==> src/rtl/xip_flash_responder.sv <==
`timescale 1ns/1ps
// -----------------------------------------------------------------------------
// xip_flash_responder
//
// SPI-flash responder (mode 0, single bit) that serves the SoC XIP flash port
// from a byte-wide memory read port. All SPI pins are oversampled in the clk_i
// domain; nothing is clocked by SCK.
//
// Commands: 0x03 read (24-bit address, unbounded, wrapping at 2^ADDR_BITS),
//           0x05 read status (STATUS_VAL repeated). Anything else is ignored.
//
// Ports:
//   clk_i, rstn_i     system clock, asynchronous active-low reset
//   spi_csn_i         chip select, active low (async)
//   spi_sck_i         SPI clock, mode 0 (async)
//   spi_mosi_i        serial data from initiator (async)
//   flash_nrst_i      flash nRESET, low holds the block idle
//   spi_miso_o        serial data to initiator
//   spi_miso_oe_o     MISO output enable
//   mem_rd_o          one-cycle memory read strobe
//   mem_addr_o        memory byte address
//   mem_data_i        read data, valid one clk after mem_rd_o
//
// ADDR_BITS must lie in 8..24.
// -----------------------------------------------------------------------------
module xip_flash_responder #(
    parameter int         ADDR_BITS  = 16,
    parameter logic [7:0] STATUS_VAL = 8'h00
) (
    input  logic                 clk_i,
    input  logic                 rstn_i,
    input  logic                 spi_csn_i,
    input  logic                 spi_sck_i,
    input  logic                 spi_mosi_i,
    input  logic                 flash_nrst_i,
    output logic                 spi_miso_o,
    output logic                 spi_miso_oe_o,
    output logic                 mem_rd_o,
    output logic [ADDR_BITS-1:0] mem_addr_o,
    input  logic [7:0]           mem_data_i
);

    // The shift register only keeps the bits that can reach the address; older
    // address bits simply fall off the top.
    localparam int                   SHIFT_W  = ADDR_BITS - 1;
    localparam logic [ADDR_BITS-1:0] ADDR_ONE = {{(ADDR_BITS-1){1'b0}}, 1'b1};

    typedef enum logic [2:0] {
        ST_IDLE   = 3'd0,
        ST_CMD    = 3'd1,
        ST_ADDR   = 3'd2,
        ST_DATA   = 3'd3,
        ST_STATUS = 3'd4,
        ST_IGNORE = 3'd5
    } state_t;

    logic [1:0]           csn_sync_r;
    logic [1:0]           sck_sync_r;
    logic [1:0]           mosi_sync_r;
    logic [1:0]           nrst_sync_r;
    logic                 csn_prev_r;
    logic                 sck_prev_r;

    logic                 csn_s;
    logic                 mosi_s;
    logic                 csn_fall_s;
    logic                 sck_rise_s;
    logic                 sck_fall_s;
    logic                 abort_s;
    logic [7:0]           cmd_byte_s;
    logic [ADDR_BITS-1:0] addr_full_s;

    state_t               state_r;
    state_t               state_next_s;

    logic [4:0]           bit_cnt_r;
    logic [2:0]           out_idx_r;
    logic [SHIFT_W-1:0]   shift_in_r;
    logic [7:0]           shift_out_r;
    logic [7:0]           next_byte_r;
    logic                 cap_r;
    logic                 miso_r;
    logic                 oe_r;
    logic                 mem_rd_r;
    logic [ADDR_BITS-1:0] mem_addr_r;

    // Two-flop synchronisers for all asynchronous pins, plus edge history.
    always_ff @(posedge clk_i or negedge rstn_i) begin
        if (!rstn_i) begin
            csn_sync_r  <= 2'b11;
            sck_sync_r  <= 2'b00;
            mosi_sync_r <= 2'b00;
            nrst_sync_r <= 2'b00;
            csn_prev_r  <= 1'b1;
            sck_prev_r  <= 1'b0;
        end else begin
            csn_sync_r  <= {csn_sync_r[0], spi_csn_i};
            sck_sync_r  <= {sck_sync_r[0], spi_sck_i};
            mosi_sync_r <= {mosi_sync_r[0], spi_mosi_i};
            nrst_sync_r <= {nrst_sync_r[0], flash_nrst_i};
            csn_prev_r  <= csn_sync_r[1];
            sck_prev_r  <= sck_sync_r[1];
        end
    end

    assign csn_s       = csn_sync_r[1];
    assign mosi_s      = mosi_sync_r[1];
    assign csn_fall_s  = csn_prev_r & ~csn_s;
    assign sck_rise_s  = sck_sync_r[1] & ~sck_prev_r;
    assign sck_fall_s  = ~sck_sync_r[1] & sck_prev_r;
    assign abort_s     = csn_s | ~nrst_sync_r[1];
    // Byte/address as it will stand once the current rising edge is shifted in.
    assign cmd_byte_s  = {shift_in_r[6:0], mosi_s};
    assign addr_full_s = {shift_in_r, mosi_s};

    // State register.
    always_ff @(posedge clk_i or negedge rstn_i) begin
        if (!rstn_i) begin
            state_r <= ST_IDLE;
        end else begin
            state_r <= state_next_s;
        end
    end

    // Next-state decode; deselect or flash reset wins from every state.
    always_comb begin
        state_next_s = state_r;
        if (abort_s) begin
            state_next_s = ST_IDLE;
        end else begin
            case (state_r)
                ST_IDLE: begin
                    if (csn_fall_s) begin
                        state_next_s = ST_CMD;
                    end else begin
                        state_next_s = ST_IDLE;
                    end
                end
                ST_CMD: begin
                    if (sck_rise_s && (bit_cnt_r == 5'd7)) begin
                        case (cmd_byte_s)
                            8'h03:   state_next_s = ST_ADDR;
                            8'h05:   state_next_s = ST_STATUS;
                            default: state_next_s = ST_IGNORE;
                        endcase
                    end else begin
                        state_next_s = ST_CMD;
                    end
                end
                ST_ADDR: begin
                    if (sck_rise_s && (bit_cnt_r == 5'd23)) begin
                        state_next_s = ST_DATA;
                    end else begin
                        state_next_s = ST_ADDR;
                    end
                end
                ST_DATA:   state_next_s = ST_DATA;
                ST_STATUS: state_next_s = ST_STATUS;
                ST_IGNORE: state_next_s = ST_IGNORE;
                default:   state_next_s = ST_IDLE;
            endcase
        end
    end

    // Shift, memory-read and MISO datapath.
    always_ff @(posedge clk_i or negedge rstn_i) begin
        if (!rstn_i) begin
            bit_cnt_r   <= 5'd0;
            out_idx_r   <= 3'd7;
            shift_in_r  <= '0;
            shift_out_r <= 8'h00;
            next_byte_r <= 8'h00;
            cap_r       <= 1'b0;
            miso_r      <= 1'b0;
            oe_r        <= 1'b0;
            mem_rd_r    <= 1'b0;
            mem_addr_r  <= '0;
        end else begin
            mem_rd_r <= 1'b0;
            // Memory data arrives one cycle after the strobe is seen outside.
            cap_r    <= mem_rd_r;
            oe_r     <= (state_next_s == ST_DATA) || (state_next_s == ST_STATUS);
            if (cap_r) begin
                next_byte_r <= mem_data_i;
            end else begin
                next_byte_r <= next_byte_r;
            end

            if (abort_s) begin
                bit_cnt_r <= 5'd0;
                out_idx_r <= 3'd7;
                miso_r    <= 1'b0;
            end else begin
                case (state_r)
                    ST_IDLE: begin
                        bit_cnt_r <= 5'd0;
                        out_idx_r <= 3'd7;
                        miso_r    <= 1'b0;
                    end
                    ST_CMD: begin
                        if (sck_rise_s) begin
                            shift_in_r <= addr_full_s[SHIFT_W-1:0];
                            if (bit_cnt_r == 5'd7) begin
                                bit_cnt_r <= 5'd0;
                                if (cmd_byte_s == 8'h05) begin
                                    next_byte_r <= STATUS_VAL;
                                end
                            end else begin
                                bit_cnt_r <= bit_cnt_r + 5'd1;
                            end
                        end
                    end
                    ST_ADDR: begin
                        if (sck_rise_s) begin
                            shift_in_r <= addr_full_s[SHIFT_W-1:0];
                            if (bit_cnt_r == 5'd23) begin
                                bit_cnt_r  <= 5'd0;
                                out_idx_r  <= 3'd7;
                                mem_addr_r <= addr_full_s;
                                mem_rd_r   <= 1'b1;
                            end else begin
                                bit_cnt_r <= bit_cnt_r + 5'd1;
                            end
                        end
                    end
                    ST_DATA, ST_STATUS: begin
                        if (sck_fall_s) begin
                            // Byte start: take the staged byte and, for reads,
                            // prefetch the following one while this one shifts.
                            if (out_idx_r == 3'd7) begin
                                miso_r      <= next_byte_r[7];
                                shift_out_r <= {next_byte_r[6:0], 1'b0};
                                if (state_r == ST_DATA) begin
                                    mem_addr_r <= mem_addr_r + ADDR_ONE;
                                    mem_rd_r   <= 1'b1;
                                end
                            end else begin
                                miso_r      <= shift_out_r[7];
                                shift_out_r <= {shift_out_r[6:0], 1'b0};
                            end
                            out_idx_r <= out_idx_r - 3'd1;
                        end
                    end
                    ST_IGNORE: begin
                        miso_r <= 1'b0;
                    end
                    default: begin
                        miso_r <= 1'b0;
                    end
                endcase
            end
        end
    end

    assign spi_miso_o    = miso_r;
    assign spi_miso_oe_o = oe_r;
    assign mem_rd_o      = mem_rd_r;
    assign mem_addr_o    = mem_addr_r;

endmodule

==> config.mk <==
export PLATFORM = asap7
export DESIGN_NAME = xip_flash_responder
export DESIGN_NICKNAME = d
export VERILOG_FILES = /design/src/rtl/xip_flash_responder.sv
export SDC_FILE = /design/constraint.sdc
export NUM_CORES = 1
export LEC_CHECK = 0
export ABC_AREA = 1
export ABC_CLOCK_PERIOD_IN_PS = 490
export BUFFER_PORTS_ARGS = -buffer_cell BUFx2_ASAP7_75t_R
export CORE_ASPECT_RATIO = 0.5
export CORE_MARGIN = 1
export CORE_UTILIZATION = 50
export CORNER = WC
export CTS_CLUSTER_DIAMETER = 25
export DETAILED_ROUTE_END_ITERATION = 7
export GPL_TIMING_DRIVEN = 0
export PLACE_DENSITY = 0.7
export SYNTH_ARGS = -nofsm -noshare
export SYNTH_HDL_FRONTEND = slang
export SYNTH_SLANG_ARGS = --single-unit
==> constraint.sdc <==
# times in ps, capacitances in fF
create_clock -name clk_i -period 490 [get_ports clk_i]
set_clock_uncertainty 10 [all_clocks]
set_input_delay 147 -clock clk_i [delete_from_list [all_inputs] [get_ports clk_i]]
set_output_delay 147 -clock clk_i [all_outputs]
set_load 5 [all_outputs]
==> results of run 1 <==
==> layout make-up <==
cell class	count	area, sq um
repair buffers	45	3.81
inverters	78	3.60
plain buffers	14	1.98
clock inverters	4	0.335
fillers	675	46.2
tie cells	71	3.11
well taps	56	1.63
multi-input cells	274	27.4
clock buffers	12	1.37
flip-flops and latches	71	26.9
==> stage by stage <==
| step | setup TNS [ps] | cell area [sq um] | hold slack [ps] | power (mW) |
|---|---|---|---|---|
| after CTS | 0 | 69.3 | 38.5 | 0.244 |
| after global placement | -49.7 | 66.7 | 57.2 | 0.152 |
| after floorplan | 0 | 62.7 | 57.2 | 0.144 |
| after detailed placement | -84.4 | 67.3 | 57.8 | 0.153 |
| after global routing | -0.00855 | 70.2 | 33.1 | 0.252 |
| final | 0 | 70.2 | 41.7 | 0.243 |
==> power breakdown <==
part | switching (mW) | internal (mW)
combinational | 0.0232 | 0.0216
sequential | 0.00817 | 0.0983
clock | 0.0488 | 0.0426
==> what timing repair did <==
item / 4_1_cts / 5_1_grt
setup endpoints to repair: 21 / 28
gates resized for setup: 0 / 7
hold endpoints to repair: 0 / 0
hold buffers: 0 / 0
pin swaps: 0 / 5
setup buffers: 3 / 8
==> kinds of logic after synthesis <==
kind of cell	after synthesis
buffers and inverters	92
xor gates and xnor gates	4
and+or+nand+nor	162
DFF	71
other	1
AOI/OAI and AO/OA	108
==> registers in the layout, summed over array words and instances, names as in the netlist <==
register	count
bit_cnt_r	5
cap_r	1
csn_prev_r	1
csn_sync_r	2
mem_addr_o	16
mem_rd_o	1
mosi_sync_r	2
next_byte_r	8
nrst_sync_r	2
out_idx_r	3
sck_prev_r	1
sck_sync_r	2
shift_in_r	15
shift_out_r	7
spi_miso_o	1
spi_miso_oe_o	1
state_r	3
==> final timing paths <==
kind | from | to | slack, ps | cells after the start
max in group asynchronous | rstn_i | csn_sync_r[0] | 299 | 2
hold / removal | spi_sck_i | sck_sync_r[0] | 42 | 1
setup reg to reg | state_r[1] | shift_in_r[5] | 12 | 10
setup / recovery | state_r[1] | shift_in_r[5] | 12 | 10
min in group asynchronous | rstn_i | shift_out_r[3] | 48 | 1
hold reg to reg | csn_sync_r[0] | csn_sync_r[1] | 53 | 1
==> layout by cell type (no fill, tap or decap), drive strengths merged <==
cell type	n
AND4	2
AND2	29
OAI21	24
AND3	7
AOI22	2
INV	82
AOI21	13
OAI22	4
OA21	17
AOI211	1
BUF	71
AO21	47
TIEHI	71
NAND2	53
OR3	7
NAND3	5
NOR2	58
OR2	1
DFFASRHQN	71
XOR2	4
==> routing by layer <==
layer / share of wire (%) / vias up / track usage, %
M1: - / 1541 / -
M2: 44 / 2188 / 18.8
M3: 46 / 175 / 13.7
M4: 8.3 / 28 / 2.99
M5: 1.9 / 0 / 1.72
M6: 0 / 0 / 0
M7: 0 / - / 0
==> run_results.csv, run 1 <==
group,metric,value,unit
drt,wl_m3,465,um
global_routing,grt_pass1_wl,1650,um
hold_path,hold_class,"input pin to register",
worst_setup_path,criticalPathCategory,"register to register",
floorplan,dieArea,170,sq um
floorplan,die_h,9.72,um
synthesis,synth_flop_cell,"DFFASRHQNx1",
synthesis,syn_avg_cell_area,0.136,sq um
drt,drt_iter0_drc,67,
finish,diodes,0,
worst_setup_path,startpoint_type,"register",
placement,placed_cells_incl_taps,598,
worst_setup_path,crit_path_end_kind,"register",
finish,num-nets-final,578,
worst_setup_path,critPathSlowestCell,"DFFASRHQNx1",
drt,drtPass1Iterations,3,
synthesis,yosysTopAreaCellShare,45.1,%
timing,slew_headroom,62.7,%
global_routing,overflow,0,
floorplan,io_pins,33,
placement,place_congestion,0.539,
placement,hpwl,758,um
finish,final_cells,625,
synthesis,yosysWarnings,1,
finish,utilization,60.3,%
clocking,clockBufferDepth,2,
clocking,cts_buffers,9,
clocking,cts_tree,"built",
worst_setup_path,arrival,531,ps
finish,area_delta_synth_final,17.7,%
synthesis,synthAdderAreaFrac,0,%
timing,fin_crit_sh,97.5,%
floorplan,core_area,116,sq um
synthesis,synth_compound_area_share,18.9,%
worst_setup_path,cp_num_buf_inv,4,
floorplan,die_x,17.4,um
floorplan,start_util,51.3,%
drt,route.m4.wl,84,um
clocking,root_buffer,"BUFx4",
clocking,insertion_delay,91,ps
global_routing,grtUsageTotal,7.56,%
synthesis,ys_seq_area_share,45.1,%
timing,period_needed,478,ps
drt,drt-total-wl,1010,um
worst_setup_path,path_cells,"BUFx3 -> AND3x4 -> INVx2 -> NAND2x2 -> NAND2x2 -> AO21x2 -> BUFx12f -> BUFx12f -> NAND2x1 -> OA21x2",
worst_setup_path,cpLargestDelayFamily,"buffers and inverters",
finish,drive_above_1_share,27.2,%
synthesis,synthSimpleGateAreaFrac,25.5,%
synthesis,synth_comb_area_leader,"simple AND/OR/NAND/NOR gates",
drt,antenna_left,0,
synthesis,ys_seq_elements,71,
worst_setup_path,slowest_delay,108,ps
clocking,htree_levels,3,
power,p_leak,804,nW
floorplan,num_rows,28,
flow_run,cap_violations,0,
run_status,status,"finished clean",
synthesis,synth_area_leader_cell,"DFFASRHQNx1",
worst_setup_path,path_max_fanout,10,
placement,io_buffers,32,
timing,slew_violations,0,
drt,vias_per_cell,6.29,
clocking,cts.sinks,71,
synthesis,synthTopCellsByArea,"DFFASRHQNx1 (45%), NOR2x1 (7.9%), NAND2x1 (7.3%)",
timing,setup_viol,0,
drt,vias,3932,
drt,route.detailed.drc,0,
timing,worst_slack,12.3,ps
synthesis,synthDistinctLibCells,31,
worst_setup_path,critPathRequiredTime,543,ps
global_routing,grt_start_max_net_pins,30,
timing,tightest_slew,119,ps
synthesis,postSynthCellCount,438,
drt,wl_per_cell,1.62,um
clocking,clk_pin_slew_worst_paths,35,ps
timing,timing.fmax,2090,MHz
synthesis,yosysMostFrequentCell,"DFFASRHQNx1",
power,ir_worst_vdd,1.36,mV
timing,hold_viol_final,0,
synthesis,post_synth_xor_area_fraction,1.08,%
power,cellPowerDensity,3470,nW/um^2
placement,pre_cts_slack,-11.4,ps
drt,wl_m2,443,um
synthesis,synthArstFlopShare,100,%
synthesis,synth_area,59.6,sq um
synthesis,synth_common_cells,"DFFASRHQNx1 (71), INVx1 (68), NOR2x1 (54)",
global_routing,first_global_vias,3473,
Note: power is estimated with default switching activity, not from simulation.
==> run 2: changes to the inputs <==
--- a/config.mk
+++ b/config.mk
@@ -12,6 +12,7 @@
 export CORE_MARGIN = 1
 export CORE_UTILIZATION = 50
 export CORNER = WC
+export CTS_BUF_LIST = BUFx4_ASAP7_75t_R BUFx8_ASAP7_75t_R BUFx16f_ASAP7_75t_R
 export CTS_CLUSTER_DIAMETER = 25
 export DETAILED_ROUTE_END_ITERATION = 7
 export GPL_TIMING_DRIVEN = 0
==> constraint.sdc (replaced) <==
# times in ps, capacitances in fF
create_clock -name clk_i -period 490 [get_ports clk_i]
set_clock_uncertainty 10 [all_clocks]
set_input_delay 98 -clock clk_i [delete_from_list [all_inputs] [get_ports clk_i]]
set_output_delay 98 -clock clk_i [all_outputs]
set_load 5 [all_outputs]
==> run_results.csv, run 2 (synthesis results as in run 1) <==
group,metric,value,unit
clocking,htree_levels,3,
finish,diodes,0,
timing,hold_viol_final,0,
floorplan,die_h,9.72,um
power,combPwrFrac,19.2,%
placement,hpwl,758,um
clocking,clk_pin_slew_worst_paths,34,ps
finish,num-nets-final,583,
clocking,insertion_delay,91,ps
timing,fin_crit_sh,97.5,%
worst_setup_path,criticalPathCategory,"register to register",
global_routing,first_global_vias,3486,
power,ir_worst_vdd,1.35,mV
flow_run,cap_violations,0,
clocking,root_buffer,"BUFx4",
placement,place_congestion,0.539,
power,internal-power,0.158,mW
placement,placed_cells_incl_taps,598,
timing,worst_slack,12.3,ps
finish,area_delta_synth_final,18.2,%
power,p_leak,807,nW
power,p_sw_share,33.6,%
global_routing,grt_start_max_net_pins,30,
clocking,clockBufferDepth,2,
drt,drt-total-wl,1010,um
timing,timing.fmax,2090,MHz
drt,vias,3935,
hold_path,hold_class,"input pin to register",
timing,slew_headroom,62.7,%
finish,final_cell_mix,"DFFASRHQNx1 (71), TIEHIx1 (71), INVx1 (68)",
global_routing,grt_pass1_wl,1650,um
drt,wl_per_cell,1.61,um
floorplan,dieArea,170,sq um
placement,io_buffers,32,
timing,grt_setup_unrepaired,"yes",
power,p_switching,0.0804,mW
global_routing,overflow,0,
hold_path,holdPathStages,2,
power,cellPowerDensity,3390,nW/um^2
placement,pre_cts_slack,-11.4,ps
timing,slew_violations,0,
finish,final_area,70.5,sq um
run_status,status,"finished clean",
worst_setup_path,crit_path_end_kind,"register",
drt,route.detailed.drc,0,
worst_setup_path,startpoint_type,"register",
timing,tightest_slew,119,ps
power,clkPwrFrac,36.2,%
floorplan,die_x,17.4,um
drt,drt_iter0_drc,59,
floorplan,io_pins,33,
timing,setup_viol,0,
finish,largest_register_ffs,16,
floorplan,num_rows,28,
floorplan,core_area,116,sq um
placement,placed_cell_area,67.3,sq um
timing,fin_setup_tns,0,ps
clocking,cts_tree,"built",
worst_setup_path,critPathRequiredTime,544,ps
clocking,cts.sinks,71,
worst_setup_path,ff2ff_path_depth,10,
drt,vias_per_cell,6.25,
drt,drtPass1Iterations,3,
finish,drive_above_1_share,28.0,%
global_routing,grtUsageTotal,7.57,%
floorplan,start_util,51.3,%
timing,period_needed,478,ps
worst_setup_path,arrival,531,ps
drt,antenna_left,0,
clocking,cts_buffers,9,
finish,final_cells,630,
power,seqPwrFrac,44.6,%
worst_setup_path,path_max_fanout,10,
-- run 2: changes by cell type in the layout (fill, tap and decap cells not counted) --
cell    delta
NOR2x1     -1
NOR2x2     +1
INVx2      +1
BUFx10     -1
BUFx4      +1
BUFx2      +4
-- run 2: final timing paths --
kind                          startpoint        endpoint  slack [ps]
min in group asynchronous         rstn_i  shift_out_r[3]          22
hold / removal                 spi_sck_i   sck_sync_r[0]          19
setup reg to reg              state_r[1]   shift_in_r[5]          12
max in group asynchronous         rstn_i   csn_sync_r[0]         324
hold reg to reg            csn_sync_r[0]   csn_sync_r[1]          53
setup / recovery              state_r[1]   shift_in_r[5]          12
-- run 2: power by group through the flow --
stage | Clock, mW | Combinational (mW) | Sequential [mW]
final | 0.0865 | 0.0459 | 0.107
after global routing | 0.0925 | 0.0485 | 0.107
after CTS | 0.0884 | 0.0447 | 0.107
after detailed placement | 0 | 0.0439 | 0.109
after global placement | 0 | 0.0422 | 0.110
after floorplan | 0 | 0.0358 | 0.108
-- run 2: routing by layer --
metal	routed length, um	vias up	GRT usage (%)
M7	0	-	0
M6	0	0	0
M5	19	0	1.72
M4	83	27	3.01
M3	467	167	13.7
M2	444	2190	18.8
M1	-	1551	-
-- run 2: critical path, cell delays in order (launching register included) --
cell and delay (ps):
DFFASRHQNx1 108, BUFx3 45, AND3x4 47, INVx2 19
NAND2x2 31, NAND2x2 22, AO21x2 47, BUFx12f 32
BUFx12f 31, NAND2x1 17, OA21x2 36
-- run 2: timing repair --
action / CTS / global route
endpoints found under the setup margin: 21 / 28
endpoints found under the hold margin: 9 / 0
resized for setup: 0 / 8
hold buffers: 5 / 0
pin swaps: 0 / 5
setup buffers: 3 / 8
cloned: 0 / 0
-- run 2: stage by stage --
stage | util (%) | hold WS, ps | total power [mW]
floorplan | - | 45.2 | 0.144
global placement | 57.3 | 57.2 | 0.152
detailed placement | 57.9 | 57.8 | 0.153
CTS | 59.7 | 15.4 | 0.240
global route | 60.6 | 10.5 | 0.248
finish | 60.6 | 18.7 | 0.239
-- run 2: area by class of cell --
cell class | count | area, sq um
Fill cell | 680 | 45.9
Inverter | 78 | 3.60
Sequential cell | 71 | 26.9
Tap cell | 56 | 1.63
Multi-Input combinational cell | 274 | 27.5
Clock inverter | 5 | 0.394
Clock buffer | 11 | 1.20
Tie cell | 71 | 3.11
Buffer | 14 | 1.98
Timing Repair Buffer | 50 | 4.17
